--- config.mk ---
export PLATFORM = ihp-sg13g2
export DESIGN_NAME = serial_subtractor
export DESIGN_NICKNAME = d
export VERILOG_FILES = /design/src/rtl/serial_subtractor_pkg.sv /design/src/rtl/serial_subtractor_fs.sv /design/src/rtl/serial_subtractor.sv
export SDC_FILE = /design/constraint.sdc
export NUM_CORES = 1
export LEC_CHECK = 0
export ABC_AREA = 1
export BUFFER_PORTS_ARGS = -buffer_cell sg13g2_buf_4
export CORE_AREA = 20 20 83 86
export DETAILED_ROUTE_END_ITERATION = 12
export DIE_AREA = 0 0 103 106
export GPL_ROUTABILITY_DRIVEN = 0
export PLACE_DENSITY_LB_ADDON = 0.12
export SYNTH_ARGS = -nofsm -noshare
export SYNTH_HDL_FRONTEND = slang
export SYNTH_SLANG_ARGS = --single-unit
--- constraint.sdc ---
create_clock -name clk -period 1.1 [get_ports clk]
set_clock_uncertainty 0.05 [all_clocks]
set_input_delay 0.22 -clock clk [delete_from_list [all_inputs] [get_ports clk]]
set_output_delay 0.22 -clock clk [all_outputs]
set_load 0.05 [all_outputs]
--- src/rtl/serial_subtractor_pkg.sv ---
// serial_subtractor_pkg
//   Shared types and constants for the bit-serial subtractor.
//   - sub_state_t       : FSM state encoding (IDLE, SHIFT, DONE)
//   - SUB_WIDTH_DEFAULT : default operand/result width
package serial_subtractor_pkg;

  typedef enum logic [1:0] {
    IDLE  = 2'd0,
    SHIFT = 2'd1,
    DONE  = 2'd2
  } sub_state_t;

  localparam int SUB_WIDTH_DEFAULT = 3;

endpackage

--- src/rtl/serial_subtractor_fs.sv ---
// full_subtractor
//   One-bit full subtractor cell computing a - b - br_in.
//   Ports:
//     a      in  1 : minuend bit
//     b      in  1 : subtrahend bit
//     br_in  in  1 : borrow into this bit
//     d      out 1 : difference bit
//     br_out out 1 : borrow out of this bit
module full_subtractor (
  input  logic a,
  input  logic b,
  input  logic br_in,
  output logic d,
  output logic br_out
);

  logic w_p;

  assign w_p    = a ^ b;
  assign d      = w_p ^ br_in;
  // Borrow when b exceeds a outright, or when they match and a borrow ripples through.
  assign br_out = (~a & b) | (~w_p & br_in);

endmodule

--- src/rtl/serial_subtractor.sv ---
// serial_subtractor
//   Bit-serial ripple-borrow subtractor: diff = (a - b - b_in) mod 2^WIDTH,
//   processed LSB first, one bit per clock, with a start/done handshake.
//   Optional feature macro: SERIAL_SUBTRACTOR_OVERFLOW_EN adds the signed
//   overflow output and its flop.
//   Ports:
//     clk      in  1     : clock, rising edge
//     rst_n    in  1     : asynchronous active-low reset
//     start    in  1     : request, sampled only in IDLE
//     a        in  WIDTH : minuend, captured on accept
//     b        in  WIDTH : subtrahend, captured on accept
//     b_in     in  1     : borrow-in, captured on accept
//     busy     out 1     : high in SHIFT and DONE
//     done     out 1     : one-cycle completion pulse
//     diff     out WIDTH : result, held until the next accepted start
//     b_out    out 1     : final borrow (a < b + b_in, unsigned)
//     overflow out 1     : signed overflow (only with the macro defined)
module serial_subtractor
  import serial_subtractor_pkg::*;
#(
  parameter int WIDTH = SUB_WIDTH_DEFAULT
) (
  input  logic             clk,
  input  logic             rst_n,
  input  logic             start,
  input  logic [WIDTH-1:0] a,
  input  logic [WIDTH-1:0] b,
  input  logic             b_in,
  output logic             busy,
  output logic             done,
  output logic [WIDTH-1:0] diff,
  output logic             b_out
`ifdef SERIAL_SUBTRACTOR_OVERFLOW_EN
  ,
  output logic             overflow
`endif
);

  localparam int CNT_W = $clog2(WIDTH + 1);
  localparam logic [CNT_W-1:0] LAST_BIT = CNT_W'(WIDTH - 1);

  sub_state_t       r_state;
  sub_state_t       w_state_next;
  logic [CNT_W-1:0] r_cnt;
  logic [WIDTH-1:0] r_a;
  logic [WIDTH-1:0] r_b;
  logic [WIDTH-1:0] r_res;
  logic             r_borrow;
  logic             r_busy;
  logic             r_done;
  logic [WIDTH-1:0] r_diff;
  logic             r_bout;
  logic             w_accept;
  logic             w_last;
  logic             w_d;
  logic             w_br;

  full_subtractor u_fs (
    .a      (r_a[0]),
    .b      (r_b[0]),
    .br_in  (r_borrow),
    .d      (w_d),
    .br_out (w_br)
  );

  always_comb begin
    w_state_next = r_state;
    w_accept     = 1'b0;
    w_last       = 1'b0;
    case (r_state)
      IDLE: begin
        if (start) begin
          w_accept     = 1'b1;
          w_state_next = SHIFT;
        end
      end
      SHIFT: begin
        if (r_cnt == LAST_BIT) begin
          w_last       = 1'b1;
          w_state_next = DONE;
        end
      end
      DONE:    w_state_next = IDLE;
      default: w_state_next = IDLE;
    endcase
  end

  always_ff @(posedge clk or negedge rst_n) begin
    if (!rst_n) begin
      r_state <= IDLE;
    end else begin
      r_state <= w_state_next;
    end
  end

  always_ff @(posedge clk or negedge rst_n) begin
    if (!rst_n) begin
      r_cnt    <= '0;
      r_a      <= '0;
      r_b      <= '0;
      r_res    <= '0;
      r_borrow <= 1'b0;
      r_busy   <= 1'b0;
      r_done   <= 1'b0;
      r_diff   <= '0;
      r_bout   <= 1'b0;
    end else begin
      r_done <= w_last;
      if (w_accept) begin
        r_a      <= a;
        r_b      <= b;
        r_borrow <= b_in;
        r_cnt    <= '0;
        r_busy   <= 1'b1;
      end else if (r_state == SHIFT) begin
        r_a      <= r_a >> 1;
        r_b      <= r_b >> 1;
        r_borrow <= w_br;
        // Result bits enter at the MSB so the first (LSB) bit lands at bit 0 after WIDTH shifts.
        r_res    <= {w_d, r_res[WIDTH-1:1]};
        r_cnt    <= r_cnt + 1'b1;
      end else if (r_state == DONE) begin
        r_busy   <= 1'b0;
      end
      // Outputs are loaded on the final shift so they are valid alongside done.
      if (w_last) begin
        r_diff <= {w_d, r_res[WIDTH-1:1]};
        r_bout <= w_br;
      end
    end
  end

`ifdef SERIAL_SUBTRACTOR_OVERFLOW_EN
  logic r_ovf;

  // On the last shift r_borrow is the borrow into the MSB and w_br the borrow out of it.
  always_ff @(posedge clk or negedge rst_n) begin
    if (!rst_n) begin
      r_ovf <= 1'b0;
    end else if (w_last) begin
      r_ovf <= r_borrow ^ w_br;
    end
  end

  assign overflow = r_ovf;
`endif

  assign busy  = r_busy;
  assign done  = r_done;
  assign diff  = r_diff;
  assign b_out = r_bout;

endmodule

==> After elaboration in Yosys (flattened, before gate mapping) <==
Index checks and enable logic that the tools add are counted.
{ "classes": {"n_addsub": 1, "eq_ne": 6, "mux": 18, "bitwise_logic": 8, "reduce_logical": 6} }
{ "ops": {"columns": ["cell", "count"], "rows": [
  ["3-bit two-way mux", 4],
  ["1-bit two-way mux", 9],
  ["2-bit two-way mux", 4],
  ["2-bit != test (second input constant)", 3],
  ["2-bit AND reduction", 3],
  ["2-bit == test (second input constant)", 2],
  ["2-bit one-hot mux with 2 select lines", 1],
  ["2-bit nonzero test", 2],
  ["1-bit inverter", 3],
  ["2-bit by 1-bit adder with 2-bit output (second input constant)", 1],
  ["1-bit AND", 2],
  ["2-bit by 1-bit == test with 1-bit output (second input constant)", 1],
  ["2-bit logical NOT", 1],
  ["1-bit XOR", 2],
  ["1-bit bitwise OR", 1]
]} }
{ "word_totals": {"reg_bits": 20, "in_bits": 10, "out_inout_bits": 6, "elab_cells": 49} }

==> Logic depth before layout (Yosys ltp) <==
Gate-level depths: netlist of the first run.
{ "logic_depth": {"word_depth": 6, "ltp_mapped": 6, "depth_no_buf": 6} }

==> By module <==
Synthesis of the first run repeated with hierarchy kept, for this count alone.
{ "hier_totals": {"hier_cells": 95, "area_unflattened_um2": 1567.6} }
{ "by_module_without_submodules": {"columns": ["mod", "instances", "cells_each", "area_each_um2", "seq_area_each_um2"], "rows": [
  ["serial_subtractor", 1, 84, 1478.7, 930.8],
  ["full_subtractor", 1, 11, 88.9, 0.0]
]} }

==> Least setup slack after synthesis of the first run <==
OpenSTA, ideal clock, no wires.
{ "synth_timing": {"kind": "flip-flop to flip-flop", "startpoint": "register r_state[0]", "endpoint": "register r_diff[0] (netlist: diff[0])", "setup_time_ns": 0.121, "t_arrival_ns": 0.630, "t_required_ns": 0.929, "path_slack_ns": 0.299, "path_stages_with_launch": 5, "n_path_buf": 0, "synth_period_minus_slack_ns": 0.801, "cell_sequence": "dfrbpq_1 inv_2 nor2_2 nand2_2 mux2_1"} }
{ "synth_between": {"elab_chain_cells": 2} }
{ "synth_rtl": {"columns": ["item", "line_no", "text"], "rows": [
  ["start: declaration", "serial_subtractor.sv:42", "sub_state_t r_state;"],
  ["start signal: assignment", "serial_subtractor.sv:92", "r_state <= w_state_next;"],
  ["2-bit by 1-bit == test with 1-bit output", "serial_subtractor.sv:70", "case (r_state)"],
  ["1-bit two-way mux", "serial_subtractor.sv:70", null],
  ["end signal: assignment", "serial_subtractor.sv:127", "r_diff <= {w_d, r_res[WIDTH-1:1]};"],
  ["end: declaration", "serial_subtractor.sv:51", "logic [WIDTH-1:0] r_diff;"]
]} }
No other way between the ends.
A chain may end at the register's enable or synchronous reset.

==> Worst setup path after layout of the first run <==
{ "layout_timing": {"startpoint": "register r_state[0]", "endpoint": "register r_bout (netlist: b_out)"} }
{ "layout_between": {"elab_chain_cells": 2} }
{ "layout_rtl": {"columns": ["item", "line_no", "text"], "rows": [
  ["2-bit by 1-bit == test with 1-bit output", "serial_subtractor.sv:70", null],
  ["1-bit two-way mux", "serial_subtractor.sv:70", null],
  ["named net w_last", "serial_subtractor.sv:54", "logic w_last;"],
  ["end signal: assignment", "serial_subtractor.sv:128", "r_bout <= w_br;"],
  ["end: declaration", "serial_subtractor.sv:52", "logic r_bout;"]
]} }
The timed path passes the listed nets, and every way through them passes these cells.

==> flow_summary_export.csv, run 1 <==
group,metric,value,unit
timing,fin_ws,0.233,ns
placed_design,place_ws,0.181,ns
synthesis,syn_area,0.00151,mm^2
clocking,insertion_delay,0.19,ns
routing,drcViolationCount,0,
timing,finalHoldViolations,0,
synthesis,ys_warn_count,1,
synthesis,synth_cell_types,12,
power_and_ir_drop,p_leak,130,nW
global_route,antenna_found_initial,0,
synthesis,yosysTopAreaCellShare,61.7,%
synthesis,ys.flop_type,"dfrbpq_1",
global_route,grt_pass1_vias,678,
die,die_area,0.0109,mm^2
min_path,hold_class,"input pin to flip-flop",
placed_design,dp_hpwl,1880,um
cells_and_area,final_cells,119,
die,taps,0,
clocking,cts_setup_buffers,0,
clocking,cts.repair.resized,0,
clocking,root_buffer,"buf_2",
setup_path,cp.arrival,0.88,ns
die,pin_count,16,
synthesis,syn-num-nets,104,
cells_and_area,fin_area,0.00181,mm^2
clocking,cts.path.max_buffers,2,
global_route,grtUsageTotal,3.54,%
synthesis,post-synth-top-count-cell,"nand2_1",
cells_and_area,final_nets,130,
routing,vias_per_cell,5.41,
cells_and_area,postLayoutCoreUtil,47.9,%
synthesis,synth.avg_cell_area,16.0,um^2
synthesis,synthCells,94,
die,initial_core_util,40.0,%
routing,drtPass1Iterations,4,
die,coreArea,0.00377,mm^2
setup_path,start_kind,"flip-flop",
timing,tns,0,ns
timing,fmax,1150,MHz
clocking,cts_tree,"done",
synthesis,synth_top_area_cell,"dfrbpq_1",
clocking,clock-sinks,19,
clocking,cts_made_buffers,5,
timing,tightest_slew,0.164,ns
timing,post-route-min-period,0.867,ns
cells_and_area,drive_gt1_share,21.0,%
synthesis,ys_seq_area_share,61.7,%
placed_design,dpl.cell_count,113,
synthesis,synth.area.top_cells,"dfrbpq_1, nand2_1, nand3_1, inv_1, o21ai_1",
clocking,clkTransAtPathRegs,0.06,ns
timing,setup_viol,0,
clocking,cts-htree-levels,2,
power_and_ir_drop,ir_drop,14.4,mV
synthesis,synth_seq_cells,19,
timing,slew_headroom,93.5,%
timing,finalMaxSlewViolations,0,
placed_design,portBuffers,15,
setup_path,crit_type,"flip-flop to flip-flop",
timing,drv_fanout,0,
die,die_w,103,um
routing,via_count,644,
run_status,status,"completed",
placed_design,place_area,0.00176,mm^2
routing,drt-initial-drc-count,50,
die,die_h,106,um
routing,wl,2400,um
setup_path,cp.required,1.11,ns
timing,fin_crit_sh,78.8,%
clocking,ctsHoldBuffers,0,
routing,ant_nets,0,
global_route,grt_pass1_wl,4010,um
global_route,grt_start_max_net_pins,9,
cells_and_area,area_growth,19.9,%
die,row_count,16,
power_and_ir_drop,p_per_area,1350,mW/mm^2
routing,wl_per_cell,20.2,um
timing,rsz0062_at_grt,"false",
synthesis,yosys-top-cells-count,"nand2_1, dfrbpq_1, inv_1",
setup_path,cp_max_fo,7,
cells_and_area,antenna_cells,0,
global_route,globalRouteOverflowTotal,0,
setup_path,worstSetupEndpointType,"flip-flop",
job,max_cap_violations,0,
## cells in the final DEF, fill, tap and decap left out, drive strengths merged
master  instances
dfrbpq         19
nand2          34
inv            15
a21oi           4
o21ai           7
buf            25
mux2            1
nand3           9
nor2            5
## through the flow
stage	hold slack (ns)	total power, W
after global placement	0.232	0.00223
after detailed placement	0.237	0.00224
after CTS	0.141	0.00247
after floorplan	0.218	0.00196
final	0.143	0.00245
after global routing	0.131	0.00260
## cell families (layout without fill, tap and decap cells)
family          after synthesis  after routing  synth area share [%]
simple gates                 48             48                  24.7
flops                        19             19                  61.7
compound gates               11             11                  6.62
buf+inv                      15             40                  5.78
mux                           1              1                  1.20
## layout make-up
type                       instances  area (um^2)
inverter                          14         79.8
sequential                        19          931
timing repair buffer              20          256
clock buffer                       5         45.4
clock inverter                     1         5.44
fill                             238         1970
multi-input combinational         60          490
## worst paths after layout
kind | startpoint | endpoint | slack [ns] | cells past startpoint
worst min-delay path | b[2] | r_b[2] | 0.14 | 3
worst max-delay path | r_state[0] | b_out | 0.23 | 6
worst min register to register | r_res[2] | r_res[2] | 0.25 | 2
max in group asynchronous | rst_n | b_out | 0.59 | 2
worst max register to register | r_state[0] | b_out | 0.23 | 6
min in group asynchronous | rst_n | r_cnt[0] | 0.18 | 1
## worst max-delay path, cell delays in order (launching register included)
cell	delay [ns]
dfrbpq_1	0.23
inv_2	0.05
nor2_2	0.11
nand2_2	0.15
inv_2	0.07
nor2_1	0.04
a21oi_1	0.05
## state kept, by name, summed over array words and instances, names as in the netlist, 2 cells and up
register and flops:
r_state 2, diff 3, r_cnt 2, r_res 2
r_b 3, r_a 3
## layer usage
layer   track usage (%)  wire, um  part of all wire (%)  up-vias
Metal4                0        24                   1.0        0
Metal3             5.63      1120                    47        6
Metal1                -         -                     -      358
Metal5                0         0                     0        -
Metal2             9.01      1250                    52      280
## power by group
part	internal, W	switching, W
logic	0.000283	0.000469
registers	0.00134	0.000118
clock network	0.0000932	0.000146
total	0.00172	0.000733
Note: power is estimated with default switching activity, not from simulation.
==> run 2: changes to the inputs <==
==> constraint.sdc (replaced) <==
create_clock -name clk -period 0.85 [get_ports clk]
set_clock_uncertainty 0.05 [all_clocks]
set_input_delay 0.17 -clock clk [delete_from_list [all_inputs] [get_ports clk]]
set_output_delay 0.17 -clock clk [all_outputs]
set_load 0.05 [all_outputs]
==> run 2 against run 1 <==
Worst setup slack worse by 0.17 ns; global-route usage up 0.067 points; core utilization is 1.9 points higher; critical path type unchanged.
==> flow_summary_export.csv, run 2 (synthesized netlist as in run 1, its figures left out) <==
group,metric,value,unit
power_and_ir_drop,p_per_area,1740,mW/mm^2
die,coreArea,0.00377,mm^2
clocking,clock-sinks,19,
timing,slew_headroom,94.1,%
global_route,globalRouteOverflowTotal,0,
cells_and_area,area_growth,24.7,%
timing,finalMaxSlewViolations,0,
clocking,cts_made_buffers,5,
power_and_ir_drop,p_leak,126,nW
setup_path,rrSetupSlack,0.06,ns
setup_path,crit_type,"flip-flop to flip-flop",
cells_and_area,final_nets,137,
run_status,status,"completed",
routing,via_count,644,
cells_and_area,fill_cells,236,
clocking,cts.path.max_buffers,2,
global_route,grt_pass1_vias,670,
routing,drtPass1Iterations,2,
clocking,root_buffer,"buf_2",
setup_path,cp_max_fo,7,
clocking,clkTransAtPathRegs,0.06,ns
clocking,insertion_delay,0.19,ns
setup_path,cp.required,0.86,ns
setup_path,cp_num_buf_inv,2,
timing,fin_crit_sh,93.2,%
die,die_area,0.0109,mm^2
min_path,hold_class,"input pin to flip-flop",
placed_design,dp_hpwl,1960,um
timing,setup_viol,0,
die,initial_core_util,40.0,%
routing,vias_per_cell,5.11,
placed_design,dpl.cell_count,115,
setup_path,worstSetupEndpointType,"flip-flop",
job,max_cap_violations,0,
routing,drcViolationCount,0,
placed_design,portBuffers,15,
global_route,antenna_found_initial,0,
cells_and_area,final_cell_mix,"nand2_1, dfrbpq_1, buf_4",
timing,finalHoldViolations,0,
timing,drv_fanout,0,
global_route,grt_start_max_net_pins,9,
routing,drt-initial-drc-count,19,
die,die_w,103,um
die,die_h,106,um
timing,rsz0062_at_grt,"true",
timing,fmax,1260,MHz
routing,wl,2520,um
global_route,grt_pass1_wl,4100,um
timing,tightest_slew,0.149,ns
die,row_count,16,
clocking,cts-htree-levels,2,
cells_and_area,seqCellArea,933,um^2
routing,ant_nets,0,
setup_path,cp.arrival,0.80,ns
clocking,cts_tree,"done",
setup_path,critPathSlowestCell,"dfrbpq_1",
timing,tns,0,ns
cells_and_area,final_common_cell,"nand2_1",
cells_and_area,final_cells,126,
timing,post-route-min-period,0.792,ns
cells_and_area,drive_gt1_share,25.4,%
global_route,grtUsageTotal,3.60,%
setup_path,start_kind,"flip-flop",
cells_and_area,antenna_cells,0,
cells_and_area,multi_input_area,504,um^2
die,pin_count,16,
die,taps,0,
setup_path,max_stage_delay,0.22,ns
setup_path,cp_cell_sequence,"inv_2 -> nor2_2 -> nand2_2 -> buf_1 -> o21ai_1",
routing,wl_per_cell,20.0,um
power_and_ir_drop,ir_drop,10.5,mV
setup_path,critPathTopFamily,"flip-flops",
run 2: power breakdown:
part | switching, W | internal [W]
registers | 0.000156 | 0.00174
logic | 0.000645 | 0.000418
clock network | 0.000189 | 0.000121
run 2: final cells by class:
class / instances / area share (%)
inverters: 14 / 4.25
repair buffers: 27 / 16.6
multi-input cells: 60 / 26.8
clock buffers: 5 / 2.41
clock inverters: 1 / 0.290
flip-flops and latches: 19 / 49.6
run 2: what timing repair did:
item	4_1_cts	5_1_grt
hold buffers	0	0
pin swaps	1	2
endpoints found under the setup margin	1	9
setup buffers	0	5
gates resized for setup	0	5
hold endpoints to repair	0	0
run 2: metrics by stage:
step / hold WS (ns) / total power (W) / setup slack [ns] / utilization, % / cell area, um^2
2_1_floorplan: 0.217 / 0.00254 / 0.0493 / - / 1510
3_3_place_gp: 0.233 / 0.00290 / 0.0511 / 47.0 / 1770
3_5_place_dp: 0.236 / 0.00293 / 0.0367 / 47.0 / 1770
4_1_cts: 0.0993 / 0.00324 / 0.00399 / 48.4 / 1830
5_1_grt: 0.0862 / 0.00346 / -0.0254 / 49.8 / 1880
6_report: 0.103 / 0.00327 / 0.0581 / 49.8 / 1880
run 2: final timing paths:
path | startpoint | end | cells after the start
min in group asynchronous | rst_n | r_b[2] | 1
max in group asynchronous | rst_n | r_a[0] | 2
setup reg to reg | r_state[0] | diff[1] | 5
hold reg to reg | diff[1] | diff[1] | 2
setup / recovery | r_state[0] | diff[1] | 5
hold / removal | b[2] | r_b[2] | 3
run 2: worst reg2reg max path, stage by stage (launching register included):
cell and delay [ns]:
dfrbpq_1 0.22, inv_2 0.04, nor2_2 0.07, nand2_2 0.12
buf_1 0.10, o21ai_1 0.07
run 2: layer usage:
metal | vias up | global-route usage (%) | wire length (um)
Metal2 | 268 | 9.43 | 1420
Metal3 | 6 | 5.56 | 1090
Metal1 | 370 | - | -
Metal4 | 0 | 0 | 15
Metal5 | - | 0 | 0
==> run 3: changes to the inputs <==
--- a/config.mk
+++ b/config.mk
@@ -14,4 +14,5 @@
 export PLACE_DENSITY_LB_ADDON = 0.12
 export SYNTH_ARGS = -nofsm -noshare
 export SYNTH_HDL_FRONTEND = slang
+export SYNTH_HIERARCHICAL = 1
 export SYNTH_SLANG_ARGS = --single-unit
==> run 3 against run 2 <==
Area after synthesis rose by 4.0%; sequential power barely moved; largest power group unchanged; combinational power rose by 8%; sequential share of layout area fell by 1.5 points; highest routed layer is now Metal3; clock power barely moved; register-to-register slack barely moved.
==> flow_summary_export.csv, run 3 <==
group,metric,value,unit
routing,vias_per_cell,5.23,
routing,drtPass1Iterations,3,
die,pin_count,16,
placed_design,dp_hpwl,1970,um
synthesis,ys.flop_type,"dfrbpq_1",
setup_path,cp.required,0.86,ns
die,die_w,103,um
timing,tightest_slew,0.128,ns
setup_path,worstSetupEndpointType,"flip-flop",
routing,via_count,670,
power_and_ir_drop,power_frac_seq,56.8,%
clocking,cts_tree,"done",
timing,setup_viol,0,
synthesis,synth-compound-area-share,6.37,%
placed_design,place_area,0.00185,mm^2
synthesis,synthMuxAreaShare,0,%
die,taps,0,
power_and_ir_drop,clkPwrFrac,9.2,%
synthesis,post-synth-top-count-cell,"nand3_1",
routing,wl_per_cell,19.6,um
clocking,root_buffer,"buf_2",
job,max_cap_violations,0,
run_status,status,"completed",
die,die_area,0.0109,mm^2
cells_and_area,final_cells,128,
clocking,clock-sinks,19,
synthesis,syn-num-nets,105,
cells_and_area,area_growth,24.1,%
routing,dr_wl_metal4,0,um
global_route,grtUsageTotal,3.61,%
synthesis,synth_cell_types,12,
setup_path,cp_max_fo,7,
cells_and_area,drive_gt1_share,32.0,%
synthesis,synthCells,95,
timing,slew_headroom,94.9,%
synthesis,synth.area.top_cells,"dfrbpq_1, nand3_1, nand2_1, o21ai_1, inv_1",
timing,fmax,1260,MHz
clocking,cts-htree-levels,2,
power_and_ir_drop,p_comb_share,34.0,%
global_route,antenna_found_initial,0,
cells_and_area,final_common_cell,"nand3_1",
setup_path,start_kind,"flip-flop",
cells_and_area,final_cell_mix,"nand3_1, nand2_1, dfrbpq_1",
synthesis,synth.avg_cell_area,16.5,um^2
routing,wl,2500,um
synthesis,yosysTopAreaCellShare,59.4,%
synthesis,syn_area,0.00157,mm^2
die,die_h,106,um
synthesis,yosys-top-cells-count,"nand3_1, dfrbpq_1, nand2_1",
routing,drt-initial-drc-count,34,
power_and_ir_drop,ir_drop,24.4,mV
synthesis,synth_xor_area_share,0,%
cells_and_area,final_nets,139,
timing,finalHoldViolations,0,
synthesis,ys_seq_area_share,59.4,%
die,coreArea,0.00377,mm^2
global_route,globalRouteOverflowTotal,0,
routing,ant_nets,0,
synthesis,synth_comb_area_leader,"simple AND/OR/NAND/NOR gates",
power_and_ir_drop,switching_share,30.5,%
cells_and_area,fill_cells,225,
timing,finalMaxSlewViolations,0,
min_path,hold_class,"input pin to flip-flop",
synthesis,ys_warn_count,4,
power_and_ir_drop,internal-power,0.00234,W
setup_path,crit_type,"flip-flop to flip-flop",
power_and_ir_drop,p_leak,125,nW
routing,drcViolationCount,0,
synthesis,synth_top_area_cell,"dfrbpq_1",
clocking,cts_made_buffers,5,
clocking,cts.path.max_buffers,2,
die,initial_core_util,41.5,%
global_route,grt_pass1_wl,4130,um
placed_design,dpl.cell_count,119,
setup_path,cp.arrival,0.81,ns
timing,post-route-min-period,0.793,ns
cells_and_area,antenna_cells,0,
routing,wl_metal3,1150,um
timing,drv_fanout,0,
cells_and_area,fin_area,0.00195,mm^2
power_and_ir_drop,p_switching,0.00103,W
die,row_count,16,
synthesis,synth_seq_cells,19,
placed_design,portBuffers,15,
clocking,clkTransAtPathRegs,0.06,ns
power_and_ir_drop,p_per_area,1730,mW/mm^2
timing,fin_crit_sh,93.3,%
routing,metal2Wirelength,1350,um
synthesis,synth-simple-area-share,27.0,%
global_route,grt_start_max_net_pins,9,
clocking,ctsHoldBuffers,0,
global_route,grt_pass1_vias,746,
clocking,insertion_delay,0.19,ns
timing,rsz0062_at_grt,"true",
-- run 3: worst paths after layout --
check / from / end / slack (ns) / cells after the start
max in group asynchronous: rst_n / b_out / 0.44 / 2
min in group asynchronous: rst_n / diff[0] / 0.12 / 1
worst min-delay path: b[2] / r_b[2] / 0.10 / 3
worst max register to register: r_state[0] / diff[1] / 0.06 / 5
worst max-delay path: r_state[0] / diff[1] / 0.06 / 5
worst min register to register: diff[1] / diff[1] / 0.25 / 2
-- run 3: kinds of logic after synthesis --
group,Yosys count
DFF,19
AOI/OAI and AO/OA,11
and+or+nand+nor,49
buffers and inverters,16
-- run 3: final cells by class --
type / instances / area (um^2) / area share, %
clock buffers: 5 / 45.4 / 2.33
clock inverters: 1 / 5.44 / 0.280
inverters: 14 / 87.1 / 4.48
multi-input cells: 60 / 526 / 27.1
flip-flops and latches: 19 / 936 / 48.1
repair buffers: 29 / 345 / 17.7
-- run 3: power groups by stage --
stage	Sequential [W]	Clock (W)	Combinational [W]
global route	0.00194	0.000349	0.00129
finish	0.00191	0.000308	0.00114
global placement	0.00192	0	0.00110
CTS	0.00191	0.000317	0.00112
floorplan	0.00209	0	0.000555
detailed placement	0.00193	0	0.00110
-- run 3: worst max-delay path, cell delays in order (launching register included) --
cell and delay [ns]:
dfrbpq_1 0.26, inv_4 0.04, nor2_2 0.07, nand2_2 0.05, buf_2 0.11, o21ai_1 0.08
-- run 3: timing repair --
| item | CTS | global route |
|---|---|---|
| endpoints found under the setup margin | 0 | 10 |
| resized for setup | 0 | 5 |
| setup buffers | 0 | 3 |
-- run 3: metal layers --
metal   GRT usage, %  up-vias  part of all wire [%]
Metal5             0        -                     0
Metal4             0        0                     0
Metal3          5.92        0                    46
Metal2          8.97      283                    54
Metal1             -      387                     -
-- run 3: through the flow --
step / setup WS, ns / power (W) / util [%] / hold WS [ns] / TNS [ns]
floorplan: 0.0756 / 0.00264 / - / 0.217 / 0
global placement: 0.0757 / 0.00302 / 48.9 / 0.233 / 0
detailed placement: 0.0420 / 0.00303 / 48.9 / 0.232 / 0
global route: -0.00772 / 0.00358 / 51.5 / 0.0975 / -0.0119
CTS: 0.00947 / 0.00334 / 50.2 / 0.102 / 0
finish: 0.0570 / 0.00336 / 51.5 / 0.104 / 0
